`src/rtl/draw_scheduler.sv`:
```
// Round-robin owner of the framebuffer write port for the draw engines.
// Ports: clk, rst; per-engine req/done/req_pos/req_color/req_wen and err_clr in;
//        grant, write_pos, write_data, write_en, busy, active_id, timeout_err out.
module draw_scheduler #(
  parameter int NUM_REQ = 3,
  parameter int POS_W   = 19,
  parameter int COLOR_W = 3,
  parameter int TIMEOUT = 8192
) (
  input  logic                       clk,
  input  logic                       rst,
  input  logic [NUM_REQ-1:0]         req,
  input  logic [NUM_REQ-1:0]         done,
  input  logic [NUM_REQ*POS_W-1:0]   req_pos,
  input  logic [NUM_REQ*COLOR_W-1:0] req_color,
  input  logic [NUM_REQ-1:0]         req_wen,
  input  logic                       err_clr,
  output logic [NUM_REQ-1:0]         grant,
  output logic [POS_W-1:0]           write_pos,
  output logic [COLOR_W-1:0]         write_data,
  output logic                       write_en,
  output logic                       busy,
  output logic [2:0]                 active_id,
  output logic                       timeout_err
);

  localparam int WD_W = $clog2(TIMEOUT);

  typedef enum logic [1:0] {
    S_IDLE,
    S_OWN,
    S_REL
  } state_t;

  state_t state_q;
  state_t state_d;

  logic [2:0]      rr_q;
  logic [WD_W-1:0] wd_q;

  logic [3:0]      cand;
  logic [2:0]      sel;
  logic            sel_vld;
  logic [2:0]      sel_nxt;

  logic               own_req;
  logic               own_done;
  logic               own_wen;
  logic [POS_W-1:0]   own_pos;
  logic [COLOR_W-1:0] own_color;

  logic wd_hit;
  logic rel;

  // Scan from rr_q upward with wrap; the lowest offset that
  // requests wins, so iterate offsets high-to-low.
  always_comb begin
    cand    = '0;
    sel     = '0;
    sel_vld = 1'b0;
    for (int k = NUM_REQ - 1; k >= 0; k--) begin
      cand = {1'b0, rr_q} + 4'(k);
      if (cand >= 4'(NUM_REQ)) begin
        cand = cand - 4'(NUM_REQ);
      end
      for (int i = 0; i < NUM_REQ; i++) begin
        if (cand == 4'(i) && req[i]) begin
          sel     = 3'(i);
          sel_vld = 1'b1;
        end
      end
    end
  end

  assign sel_nxt = (sel == 3'(NUM_REQ - 1)) ? 3'd0 : sel + 3'd1;

  // Only the owner's lanes are ever looked at.
  always_comb begin
    own_req   = 1'b0;
    own_done  = 1'b0;
    own_wen   = 1'b0;
    own_pos   = '0;
    own_color = '0;
    for (int i = 0; i < NUM_REQ; i++) begin
      if (active_id == 3'(i)) begin
        own_req   = req[i];
        own_done  = done[i];
        own_wen   = req_wen[i];
        own_pos   = req_pos[i*POS_W +: POS_W];
        own_color = req_color[i*COLOR_W +: COLOR_W];
      end
    end
  end

  assign wd_hit = (wd_q == WD_W'(TIMEOUT - 1));
  // Dropping req mid-job counts as done.
  assign rel    = own_done | ~own_req | wd_hit;

  always_comb begin
    state_d = state_q;
    unique case (state_q)
      S_IDLE: begin
        if (sel_vld) begin
          state_d = S_OWN;
        end
      end
      S_OWN: begin
        if (rel) begin
          state_d = S_REL;
        end
      end
      S_REL: begin
        state_d = S_IDLE;
      end
      default: begin
        state_d = S_IDLE;
      end
    endcase
  end

  always_ff @(posedge clk or posedge rst) begin
    if (rst) begin
      state_q     <= S_IDLE;
      busy        <= 1'b0;
      rr_q        <= '0;
      wd_q        <= '0;
      grant       <= '0;
      active_id   <= '0;
      write_en    <= 1'b0;
      write_pos   <= '0;
      write_data  <= '0;
      timeout_err <= 1'b0;
    end else begin
      state_q  <= state_d;
      busy     <= (state_d != S_IDLE);
      write_en <= 1'b0;
      unique case (state_q)
        S_IDLE: begin
          if (sel_vld) begin
            grant     <= NUM_REQ'(1) << sel;
            active_id <= sel;
            rr_q      <= sel_nxt;
            wd_q      <= '0;
          end
        end
        S_OWN: begin
          // The pixel sampled on the release edge is still written.
          write_en   <= own_wen;
          write_pos  <= own_pos;
          write_data <= own_color;
          if (rel) begin
            grant <= '0;
          end else begin
            wd_q <= wd_q + 1'b1;
          end
        end
        default: begin
        end
      endcase
      // A timeout on the same edge as err_clr keeps the flag set.
      if (state_q == S_OWN && wd_hit) begin
        timeout_err <= 1'b1;
      end else if (err_clr) begin
        timeout_err <= 1'b0;
      end
    end
  end

endmodule

```
`config.mk`:
```
export PLATFORM = ihp-sg13g2
export DESIGN_NAME = draw_scheduler
export DESIGN_NICKNAME = d
export VERILOG_FILES = /design/src/rtl/draw_scheduler.sv
export SDC_FILE = /design/constraint.sdc
export NUM_CORES = 1
export LEC_CHECK = 0
export ABC_AREA = 1
export BUFFER_PORTS_ARGS = -buffer_cell sg13g2_buf_2
export CAP_MARGIN = 20
export CORE_MARGIN = 20
export CORE_UTILIZATION = 50
export CTS_BUF_LIST = sg13g2_buf_4 sg13g2_buf_8
export DETAILED_ROUTE_END_ITERATION = 10
export PLACE_DENSITY = 0.83
export SYNTH_ARGS = -nofsm -noshare
export SYNTH_HDL_FRONTEND = slang
export SYNTH_SLANG_ARGS = --single-unit
```
`constraint.sdc`:
```
create_clock -name clk -period 2.05 [get_ports clk]
set_input_delay 0.205 -clock clk [delete_from_list [all_inputs] [get_ports clk]]
set_output_delay 0.205 -clock clk [all_outputs]
set_load 0.005 [all_outputs]
```
==> out/qor.txt, run 1 <==
status: completed
synthesized area: 4350 sq um
Metal4 Usage GRT: 0
FP Rows: 23
largest family of logic cells by synthesized area: simple AND/OR/NAND/NOR gates
final critical-path required period: 1880 ps
Final WS setup: 174 ps
Cells after Synth: 291
num ports: 109
Clock Root Buffer: buf_4
CP max stage cell: nand4_1
post-synthesis sequential area ratio: 0.518
max-cap violation count: 0
number of port buffers: 107
die area: 17800 sq um
gpl congestion: 0.559
Crit. End Element: flip-flop
die height: 133 um
synth top area cells: dfrbpq_1 (52%), nand2_1 (9.4%), a221oi_1 (5.3%)
CP Max Fanout: 8
vias in the first global route: 2479
Metal3 global-route usage: 0.119
# DRC: 0
vias: 2535
die width: 133 um
Hold Violations, Final: 0
Compound-Gate Fraction of Synth Area: 0.156
final WL: 10900 um
Final Cycle Share: 0.915
htree depth: 3
pin count of the biggest net entering global routing: 9
Buf/Inv on CP: 2
Final setup viols: 0
clock insertion delay at the later pin of the skew report: 230 ps
area leader, netlist: dfrbpq_1
area share of xor/xnor cells in the synthesized design: 0
Post-synth top cells: nand2_1 (56), dfrbpq_1 (46), inv_1 (28), nand3_1 (22), nor2_1 (21)
first-pass GRT wire length: 16400 um
initial antenna violation count: 0
Area Growth Syn to Fin: 28.4%
Synth Register Bits: 46
clock-pin slew on the worst setup and hold paths: 50 ps
Synth Warn #: 1
Setup CP Type: flip-flop to flip-flop
Simple-Gate Fraction of Synth Area: 0.259
Max Transition Viols Final: 0
antenna diode count: 0
# hold bufs at CTS: 0
Worst setup SP type: flip-flop
Cell Chain, Critical Path: nand3_1 > nor3_2 > nand4_1 > nor3_2 > nand4_1 > nand3_1 > buf_2 > buf_1 > nand3_1 > nand2_1
routed len/inst: 25.5 um
cts repair resizes: 0
post-synth top area share: 0.518
Setup Fix Bufs, Post-CTS: 0
CP peak stage delay: 270 ps
total CTS buffers: 9
Starting Density: 0.540
fin util: 0.693
CP required: 2160 ps
synthesized area per cell: 14.9 sq um
peak supply drop: 6.05 mV
router iterations before antenna repair: 4
TritonCTS clock tree: built
relative slew slack: 0.828
layout cell share with drive strength beyond 1: 0.281
power after layout: 3.25 mW
Yosys cell types: 21
worst hold path type: primary input to flip-flop
clk_skew: 3.79 ps
Slew @ Worst Pin: 431 ps
Synth Net Count: 369
Sink Count: 46
DRT antenna net count: 0
Worst EP arrival: 1990 ps
1st-iter DRT viols: 175
n_taps: 0
total global-route track usage: 0.0851
Clock Tree Buf Depth: 2
pwr/cell area: 582 nW/um^2
Placement Setup Slack: 181 ps
gr busiest metal: Metal2
Final #Nets: 505
GR Util Metal2: 0.237
vias per inst: 5.94
static leakage: 180 nW
max-fanout violation count: 0
Fmax: 0.533 GHz
Top FF cell, synth: dfrbpq_1
setup_tns: 0 ps
crit-path most repeated cell: nand3_1
mux share of post-synthesis cell area: 0
Detail Placement HPWL: 8970 um
cell family with most CP delay: simple AND/OR/NAND/NOR gates
CORE AREA: 8050 sq um
count leader, synth: nand2_1
grt ovf: 0
[registers in the layout, indices dropped and copies added, names as in the netlist]
name and flops:
timeout_err 1, active_id 2, state_q 2, rr_q 1, busy 1, grant 3, write_data 3, wd_q 13
write_en 1, write_pos 19
[worst register-to-register path: stages (launching register included)]
cell,delay (ps)
dfrbpq_1,240
nand3_1,160
nor3_2,150
nand4_1,200
nor3_2,160
nand4_1,270
nand3_1,130
buf_2,120
buf_1,170
nand3_1,110
nand2_1,60
[metal layers]
| layer | part of all wire | wire [um] | up-vias |
|---|---|---|---|
| Metal4 | 0.052 | 570 | 0 |
| Metal1 | - | - | 1301 |
| Metal3 | 0.41 | 4410 | 82 |
| Metal2 | 0.54 | 5900 | 1152 |
| Metal5 | 0 | 0 | - |
[final timing paths]
check / slack, ps / startpoint / to / cells past startpoint
worst max-delay path: 170 / wd_q[0]$_DFFE_PP0P_ / wd_q[1]$_DFFE_PP0P_ / 10
worst min register to register: 290 / write_pos[13]$_DFFE_PP0P_ / write_pos[13]$_DFFE_PP0P_ / 2
worst min-delay path: 160 / req_wen[2] / write_en$_DFF_PP0_ / 3
max in group asynchronous: 1180 / rst / write_pos[9]$_DFFE_PP0P_ / 4
min in group asynchronous: 340 / rst / write_pos[12]$_DFFE_PP0P_ / 2
worst max register to register: 170 / wd_q[0]$_DFFE_PP0P_ / wd_q[1]$_DFFE_PP0P_ / 10
[cell type report]
class | instances | area [sq um]
Timing Repair Buffer | 142 | 1230
Clock inverter | 2 | 10.9
Multi-Input combinational cell | 199 | 1800
Clock buffer | 9 | 131
Inverter | 28 | 152
Tie cell | 1 | 7.26
Sequential cell | 46 | 2250
Fill cell | 433 | 2470
[report_power, final]
part           switching, mW  total (mW)  internal (mW)
Sequential            0.0982        1.75           1.65
Combinational          0.689        1.15          0.458
Clock                  0.190       0.354          0.164
Total                  0.977        3.25           2.27
[cell usage in the layout (no fill, tap or decap), drive strengths merged, types with 2 or more instances in the layout]
| cell | n |
|---|---|
| nand2 | 57 |
| buf | 151 |
| nand3 | 22 |
| nor2b | 18 |
| nand4 | 2 |
| nor2 | 21 |
| dfrbpq | 46 |
| a21oi | 11 |
| a22oi | 15 |
| o21ai | 20 |
| nor3 | 14 |
| inv | 30 |
| a221oi | 16 |
[cell families (layout without fill, tap and decap cells)]
logic type / count (synthesis) / in the layout
simple gates: 137 / 137
compound gates: 62 / 62
flops: 46 / 46
buf+inv: 45 / 181
other cells: 1 / 1
[per-stage QoR]
stage               area (sq um)  std cells  hold slack, ps
global placement            5410        412             278
detailed placement          5410        412             280
finish                      5580        427             165
global route                5580        427             157
floorplan                   4350        291             274
CTS                         5550        423             154
Note: power is estimated with default switching activity, not from simulation.
==> run 2: changes to the inputs <==
--- a/config.mk
+++ b/config.mk
@@ -5,11 +5,11 @@
 export SDC_FILE = /design/constraint.sdc
 export NUM_CORES = 1
 export LEC_CHECK = 0
-export ABC_AREA = 1
+export ABC_AREA = 0
 export BUFFER_PORTS_ARGS = -buffer_cell sg13g2_buf_2
 export CAP_MARGIN = 20
 export CORE_MARGIN = 20
-export CORE_UTILIZATION = 50
+export CORE_UTILIZATION = 51
 export CTS_BUF_LIST = sg13g2_buf_4 sg13g2_buf_8
 export DETAILED_ROUTE_END_ITERATION = 10
 export PLACE_DENSITY = 0.83
==> run 2 against run 1 <==
  * Non-clock buffer count fell by 9
  * Worst hold slack improved by 10 ps
  * Critical path type unchanged
  * Total power rose by 3.9%
  * Final cell count fell by 4.9%
  * Critical path depth fell by 3
==> out/qor.txt, run 2 <==
area of placed instances: 5670 sq um
Sw Ratio: 0.288
R2R Path End: write_pos[2]$_DFFE_PP0P_
Metal4 wire len: 363 um
most frequent cells in the layout: buf_2 (107), dfrbpq_1 (46), o21ai_1 (37)
# DRC: 0
CP max stage cell: dfrbpq_1
Setup CP Type: flip-flop to flip-flop
Final #Nets: 484
Hold WS: 175 ps
Synth Register Bits: 46
Post-synth top cells: dfrbpq_1 (46), o21ai_1 (37), nand2_1 (31), mux2_1 (28), a22oi_1 (25)
static leakage: 215 nW
Largest regs: write_pos x19, wd_q x13
Clk pwr share: 0.104
R2R cell count: 7
Clock Tree Buf Depth: 2
htree depth: 3
FP Rows: 24
vias: 2523
clock insertion delay at the later pin of the skew report: 220 ps
Fmax: 0.637 GHz
max-cap violation count: 0
vias per inst: 6.21
most common cell after layout, fill and taps aside: buf_2
Hold Violations, Final: 0
Metal2 WL: 6000 um
die height: 136 um
count leader, synth: dfrbpq_1
Worst EP arrival: 1670 ps
filler cell count: 431
status: completed
first-pass GRT wire length: 16500 um
1st-iter DRT viols: 191
CP peak stage delay: 270 ps
total net switching power: 0.972 mW
CP required: 2150 ps
CORE AREA: 8670 sq um
post-synthesis sequential area ratio: 0.481
CP Max Fanout: 8
WHS Path Cells: 3
Sink Count: 46
antenna diode count: 0
Starting Density: 0.540
total CTS buffers: 9
Top reg by flops: write_pos
gpl congestion: 0.564
cell family with most CP delay: buffers and inverters
Flop pwr share: 0.543
setup slack, reg-to-reg: 480 ps
router iterations before antenna repair: 4
Synth Warn #: 1
TritonCTS clock tree: built
Area Growth Syn to Fin: 24.1%
Yosys cell types: 31
max reg flops: 19
Slew @ Worst Pin: 578 ps
total global-route track usage: 0.0809
synthesized area per cell: 16.5 sq um
die width: 136 um
Detail Placement HPWL: 8990 um
crit-path most repeated cell: buf_1
Min-Delay Startpoint: err_clr
synth top area cells: dfrbpq_1 (48%), mux2_1 (11%), o21ai_1 (7.2%)
grt ovf: 0
routed len/inst: 26.8 um
DRT antenna net count: 0
Synth Net Count: 361
clk_skew: 7.29 ps
Clock Root Buffer: buf_4
clock-pin slew on the worst setup and hold paths: 40 ps
cts repair resizes: 0
synthesized area: 4680 sq um
Metal3 wirelength from detailed routing: 4480 um
area leader, netlist: dfrbpq_1
Setup Fix Bufs, Post-CTS: 0
final critical-path required period: 1570 ps
# hold bufs at CTS: 0
Final Cell Area: 5810 sq um
worst hold path type: primary input to flip-flop
layout cell share with drive strength beyond 1: 0.298
relative slew slack: 0.770
n_taps: 0
number of port buffers: 107
setup_tns: 0 ps
Final setup viols: 0
Min-Delay Endpoint: timeout_err$_DFFE_PP0P_
uppermost layer routed: Metal5
Top FF cell, synth: dfrbpq_1
Logic pwr share: 0.353
Cell Chain, Critical Path: buf_1 > buf_1 > buf_1 > buf_1 > mux2_1 > a22oi_1 > o21ai_1
initial antenna violation count: 0
die area: 18400 sq um
Crit. End Element: flip-flop
unrepaired setup endpoints after global routing: no
vias in the first global route: 2483
Int Pwr: 2.40 mW
peak supply drop: 7.11 mV
post-synth top area share: 0.481
Cells after Synth: 283
max-fanout violation count: 0
Buf/Inv on CP: 4
r2r startpoint: active_id[1]$_DFFE_PP0P_
Max Transition Viols Final: 0
Final Cycle Share: 0.766
Worst setup SP type: flip-flop
pin count of the biggest net entering global routing: 9
num ports: 109
final WL: 10900 um
pwr/cell area: 581 nW/um^2
[run 2: worst max-delay path by stage]
stage                             start                   endpoint  slack [ps]  cells after the start
2_1_floorplan                       rst   active_id[0]$_DFFE_PP0P_         830                      1
3_3_place_gp   active_id[1]$_DFFE_PP0P_   write_pos[7]$_DFFE_PP0P_         580                      7
3_5_place_dp   active_id[1]$_DFFE_PP0P_  write_pos[18]$_DFFE_PP0P_         480                      7
4_1_cts        active_id[1]$_DFFE_PP0P_   write_pos[2]$_DFFE_PP0P_         470                      7
5_1_grt        active_id[1]$_DFFE_PP0P_  write_pos[18]$_DFFE_PP0P_         360                      7
6_report       active_id[1]$_DFFE_PP0P_   write_pos[2]$_DFFE_PP0P_         480                      7
[run 2: stage by stage]
step / setup WS, ps / power (mW) / utilization / std cells
2_1_floorplan: 834 / 2.59 / - / 283
3_3_place_gp: 576 / 3.00 / 0.654 / 395
3_5_place_dp: 478 / 3.05 / 0.654 / 395
4_1_cts: 469 / 3.40 / 0.670 / 406
5_1_grt: 358 / 3.57 / 0.670 / 406
6_report: 480 / 3.38 / 0.670 / 406
[run 2: layer usage]
metal | vias up | GRT usage
Metal1 | 1294 | -
Metal2 | 1145 | 0.218
Metal3 | 81 | 0.118
Metal4 | 3 | 0
Metal5 | - | 0
[run 2: cell families (layout without fill, tap and decap cells)]
group	Yosys count	in the layout	share of synthesized area
other cells	1	1	0.00155
flops	46	46	0.481
mux	28	28	0.109
compound gates	85	85	0.183
buf+inv	34	157	0.0527
simple gates	89	89	0.173
[run 2: worst reg2reg max path: cells and delay by family (launching register included)]
kind	cells	stage delay, ps
buffers and inverters	4	820
multiplexers	1	210
AO/OA/AOI/OAI	2	160
flip-flops	1	270
[run 2: power by group through the flow]
| stage | Sequential (mW) | Combinational (mW) | Clock, mW |
|---|---|---|---|
| global route | 1.86 | 1.32 | 0.395 |
| detailed placement | 1.85 | 1.20 | 0 |
| CTS | 1.83 | 1.20 | 0.364 |
| floorplan | 1.82 | 0.767 | 0 |
| finish | 1.83 | 1.19 | 0.351 |
| global placement | 1.83 | 1.16 | 0 |
[run 2: cell type report]
type	instances	area (sq um)	area share
clock buffers	9	131	0.0225
flip-flops and latches	46	2250	0.388
multi-input cells	202	2180	0.374
inverters	13	72.6	0.0125
clock inverters	2	10.9	0.00187
tie cells	1	7.26	0.00125
repair buffers	133	1160	0.200
==> run 3: changes to the inputs <==
--- a/config.mk
+++ b/config.mk
@@ -9,10 +9,10 @@
 export BUFFER_PORTS_ARGS = -buffer_cell sg13g2_buf_2
 export CAP_MARGIN = 20
 export CORE_MARGIN = 20
-export CORE_UTILIZATION = 51
+export CORE_UTILIZATION = 47
 export CTS_BUF_LIST = sg13g2_buf_4 sg13g2_buf_8
 export DETAILED_ROUTE_END_ITERATION = 10
-export PLACE_DENSITY = 0.83
+export PLACE_DENSITY = 0.8
 export SYNTH_ARGS = -nofsm -noshare
 export SYNTH_HDL_FRONTEND = slang
 export SYNTH_SLANG_ARGS = --single-unit
==> constraint.sdc (replaced) <==
create_clock -name clk -period 1.43 [get_ports clk]
set_input_delay 0.143 -clock clk [delete_from_list [all_inputs] [get_ports clk]]
set_output_delay 0.143 -clock clk [all_outputs]
set_load 0.005 [all_outputs]
==> run 3 against run 2 <==
  * Worst hold slack worse by 73 ps
  * Clock power up 44%
  * Sequential share of layout area down 0.71 points
  * Sequential cell count unchanged
  * Total power up 45%
  * Cell area up 1.9%
  * Non-clock buffer count up 14
  * Count of clock-buffer cells in the layout unchanged
  * Sequential power up 44%
  * Global-route usage down 0.20 points
==> out/qor.txt, run 3 (synthesis gave the netlist of run 2 again) <==
most frequent cells in the layout: buf_2 (111), dfrbpq_1 (46), o21ai_1 (37)
Setup Fix Bufs, Post-CTS: 0
die width: 140 um
max reg flops: 19
num ports: 109
Max Transition Viols Final: 0
layout cell share with drive strength beyond 1: 0.298
Clock Tree Buf Depth: 2
1st-iter DRT viols: 143
cts repair resizes: 0
vias: 2537
dpl cells: 406
CP peak stage delay: 250 ps
cell family with most CP delay: compound AO/OA/AOI/OAI gates
Starting Density: 0.499
crit-path most repeated cell: a21o_1
Slew @ Worst Pin: 237 ps
routed len/inst: 26.8 um
worst hold path type: primary input to flip-flop
Area Growth Syn to Fin: 26.4%
Sink Count: 46
status: completed
htree depth: 3
unrepaired setup endpoints after global routing: no
first-pass GRT wire length: 17200 um
TritonCTS clock tree: built
Worst setup SP type: flip-flop
max-fanout violation count: 0
CORE AREA: 9390 sq um
Metal3 wirelength from detailed routing: 5090 um
Hold Violations, Final: 0
most common cell after layout, fill and taps aside: buf_2
grt ovf: 0
FP Rows: 25
CP required: 1540 ps
final WL: 11200 um
vias per inst: 6.04
filler cell count: 510
router iterations before antenna repair: 4
die height: 140 um
Final Non-Filler Cells: 420
Buf/Inv on CP: 1
static leakage: 247 nW
die area: 19500 sq um
Worst EP arrival: 1400 ps
peak supply drop: 16.2 mV
CP max stage cell: dfrbpq_1
n_taps: 0
total global-route track usage: 0.0789
clk_skew: 6.72 ps
setup_tns: 0 ps
pwr/cell area: 825 nW/um^2
final critical-path required period: 1280 ps
# DRC: 0
Crit. End Element: flip-flop
clock-pin slew on the worst setup and hold paths: 50 ps
max-cap violation count: 0
total CTS buffers: 9
Final Cycle Share: 0.897
Final #Nets: 498
initial antenna violation count: 0
antenna diode count: 0
gpl congestion: 0.600
CP Max Fanout: 7
Metal2 WL: 5800 um
# hold bufs at CTS: 0
number of port buffers: 107
Fmax: 0.780 GHz
clock insertion delay at the later pin of the skew report: 230 ps
Detail Placement HPWL: 9430 um
relative slew slack: 0.905
Final setup viols: 0
Setup CP Type: flip-flop to flip-flop
Metal4 wire len: 353 um
vias in the first global route: 2571
pin count of the biggest net entering global routing: 9
Top reg by flops: write_pos
Cell Chain, Critical Path: nand4_1 > buf_2 > nor4_2 > a21o_1 > a21oi_1 > a21o_1
DRT antenna net count: 0
Clock Root Buffer: buf_4
Largest regs: write_pos x19, wd_q x13
==> run 3: cell count changes in the layout (fill, tap and decap cells not counted) <==
| cell | change |
|---|---|
| buf_2 | +4 |
| buf_1 | +10 |
==> run 3: area by class of cell <==
cell class / count / area [sq um] / share of cell area
Inverter: 13 / 72.6 / 0.0123
Timing Repair Buffer: 147 / 1270 / 0.214
Tie cell: 1 / 7.26 / 0.00123
Clock inverter: 2 / 10.9 / 0.00184
Sequential cell: 46 / 2250 / 0.381
Clock buffer: 9 / 131 / 0.0221
Multi-Input combinational cell: 202 / 2180 / 0.368
==> run 3: report_power, final <==
part           total (mW)  internal (mW)  switching (mW)
logic                1.75          0.822           0.926
clock network       0.507          0.235           0.271
registers            2.63           2.42           0.210
==> run 3: worst paths after layout <==
kind	depth (start not counted)	slack, ps	start	end
worst max-delay path	6	150	wd_q[2]$_DFFE_PP0P_	grant[1]$_DFFE_PP0P_
worst min-delay path	3	100	err_clr	timeout_err$_DFFE_PP0P_
max in group asynchronous	4	750	rst	write_pos[10]$_DFFE_PP0P_
min in group asynchronous	2	290	rst	wd_q[8]$_DFFE_PP0P_
worst min register to register	2	280	write_pos[7]$_DFFE_PP0P_	write_pos[7]$_DFFE_PP0P_
worst max register to register	6	150	wd_q[2]$_DFFE_PP0P_	grant[1]$_DFFE_PP0P_
==> run 3: layer usage <==
metal	up-vias	global-route usage	share of wire
Metal1	1327	-	-
Metal2	1139	0.197	0.52
Metal3	69	0.126	0.45
Metal4	2	0.000955	0.031
Metal5	-	0	0.000089
==> run 3: worst register-to-register path: stages, from the launching register on <==
cell and delay [ps]:
dfrbpq_1 250, nand4_1 140, buf_2 120, nor4_2 190, a21o_1 190, a21oi_1 130
a21o_1 140
==> run 3: stage by stage <==
step / cell area (sq um) / utilization / power [mW] / hold WS, ps / worst slack (ps)
finish: 5920 / 0.630 / 4.88 / 102 / 147
global route: 5920 / 0.630 / 5.18 / 97.2 / 51.8
CTS: 5890 / 0.628 / 4.91 / 93.9 / 49.9
detailed placement: 5750 / 0.613 / 4.41 / 276 / 45.4
global placement: 5750 / 0.613 / 4.34 / 272 / 145
floorplan: 4680 / - / 3.71 / 260 / 215
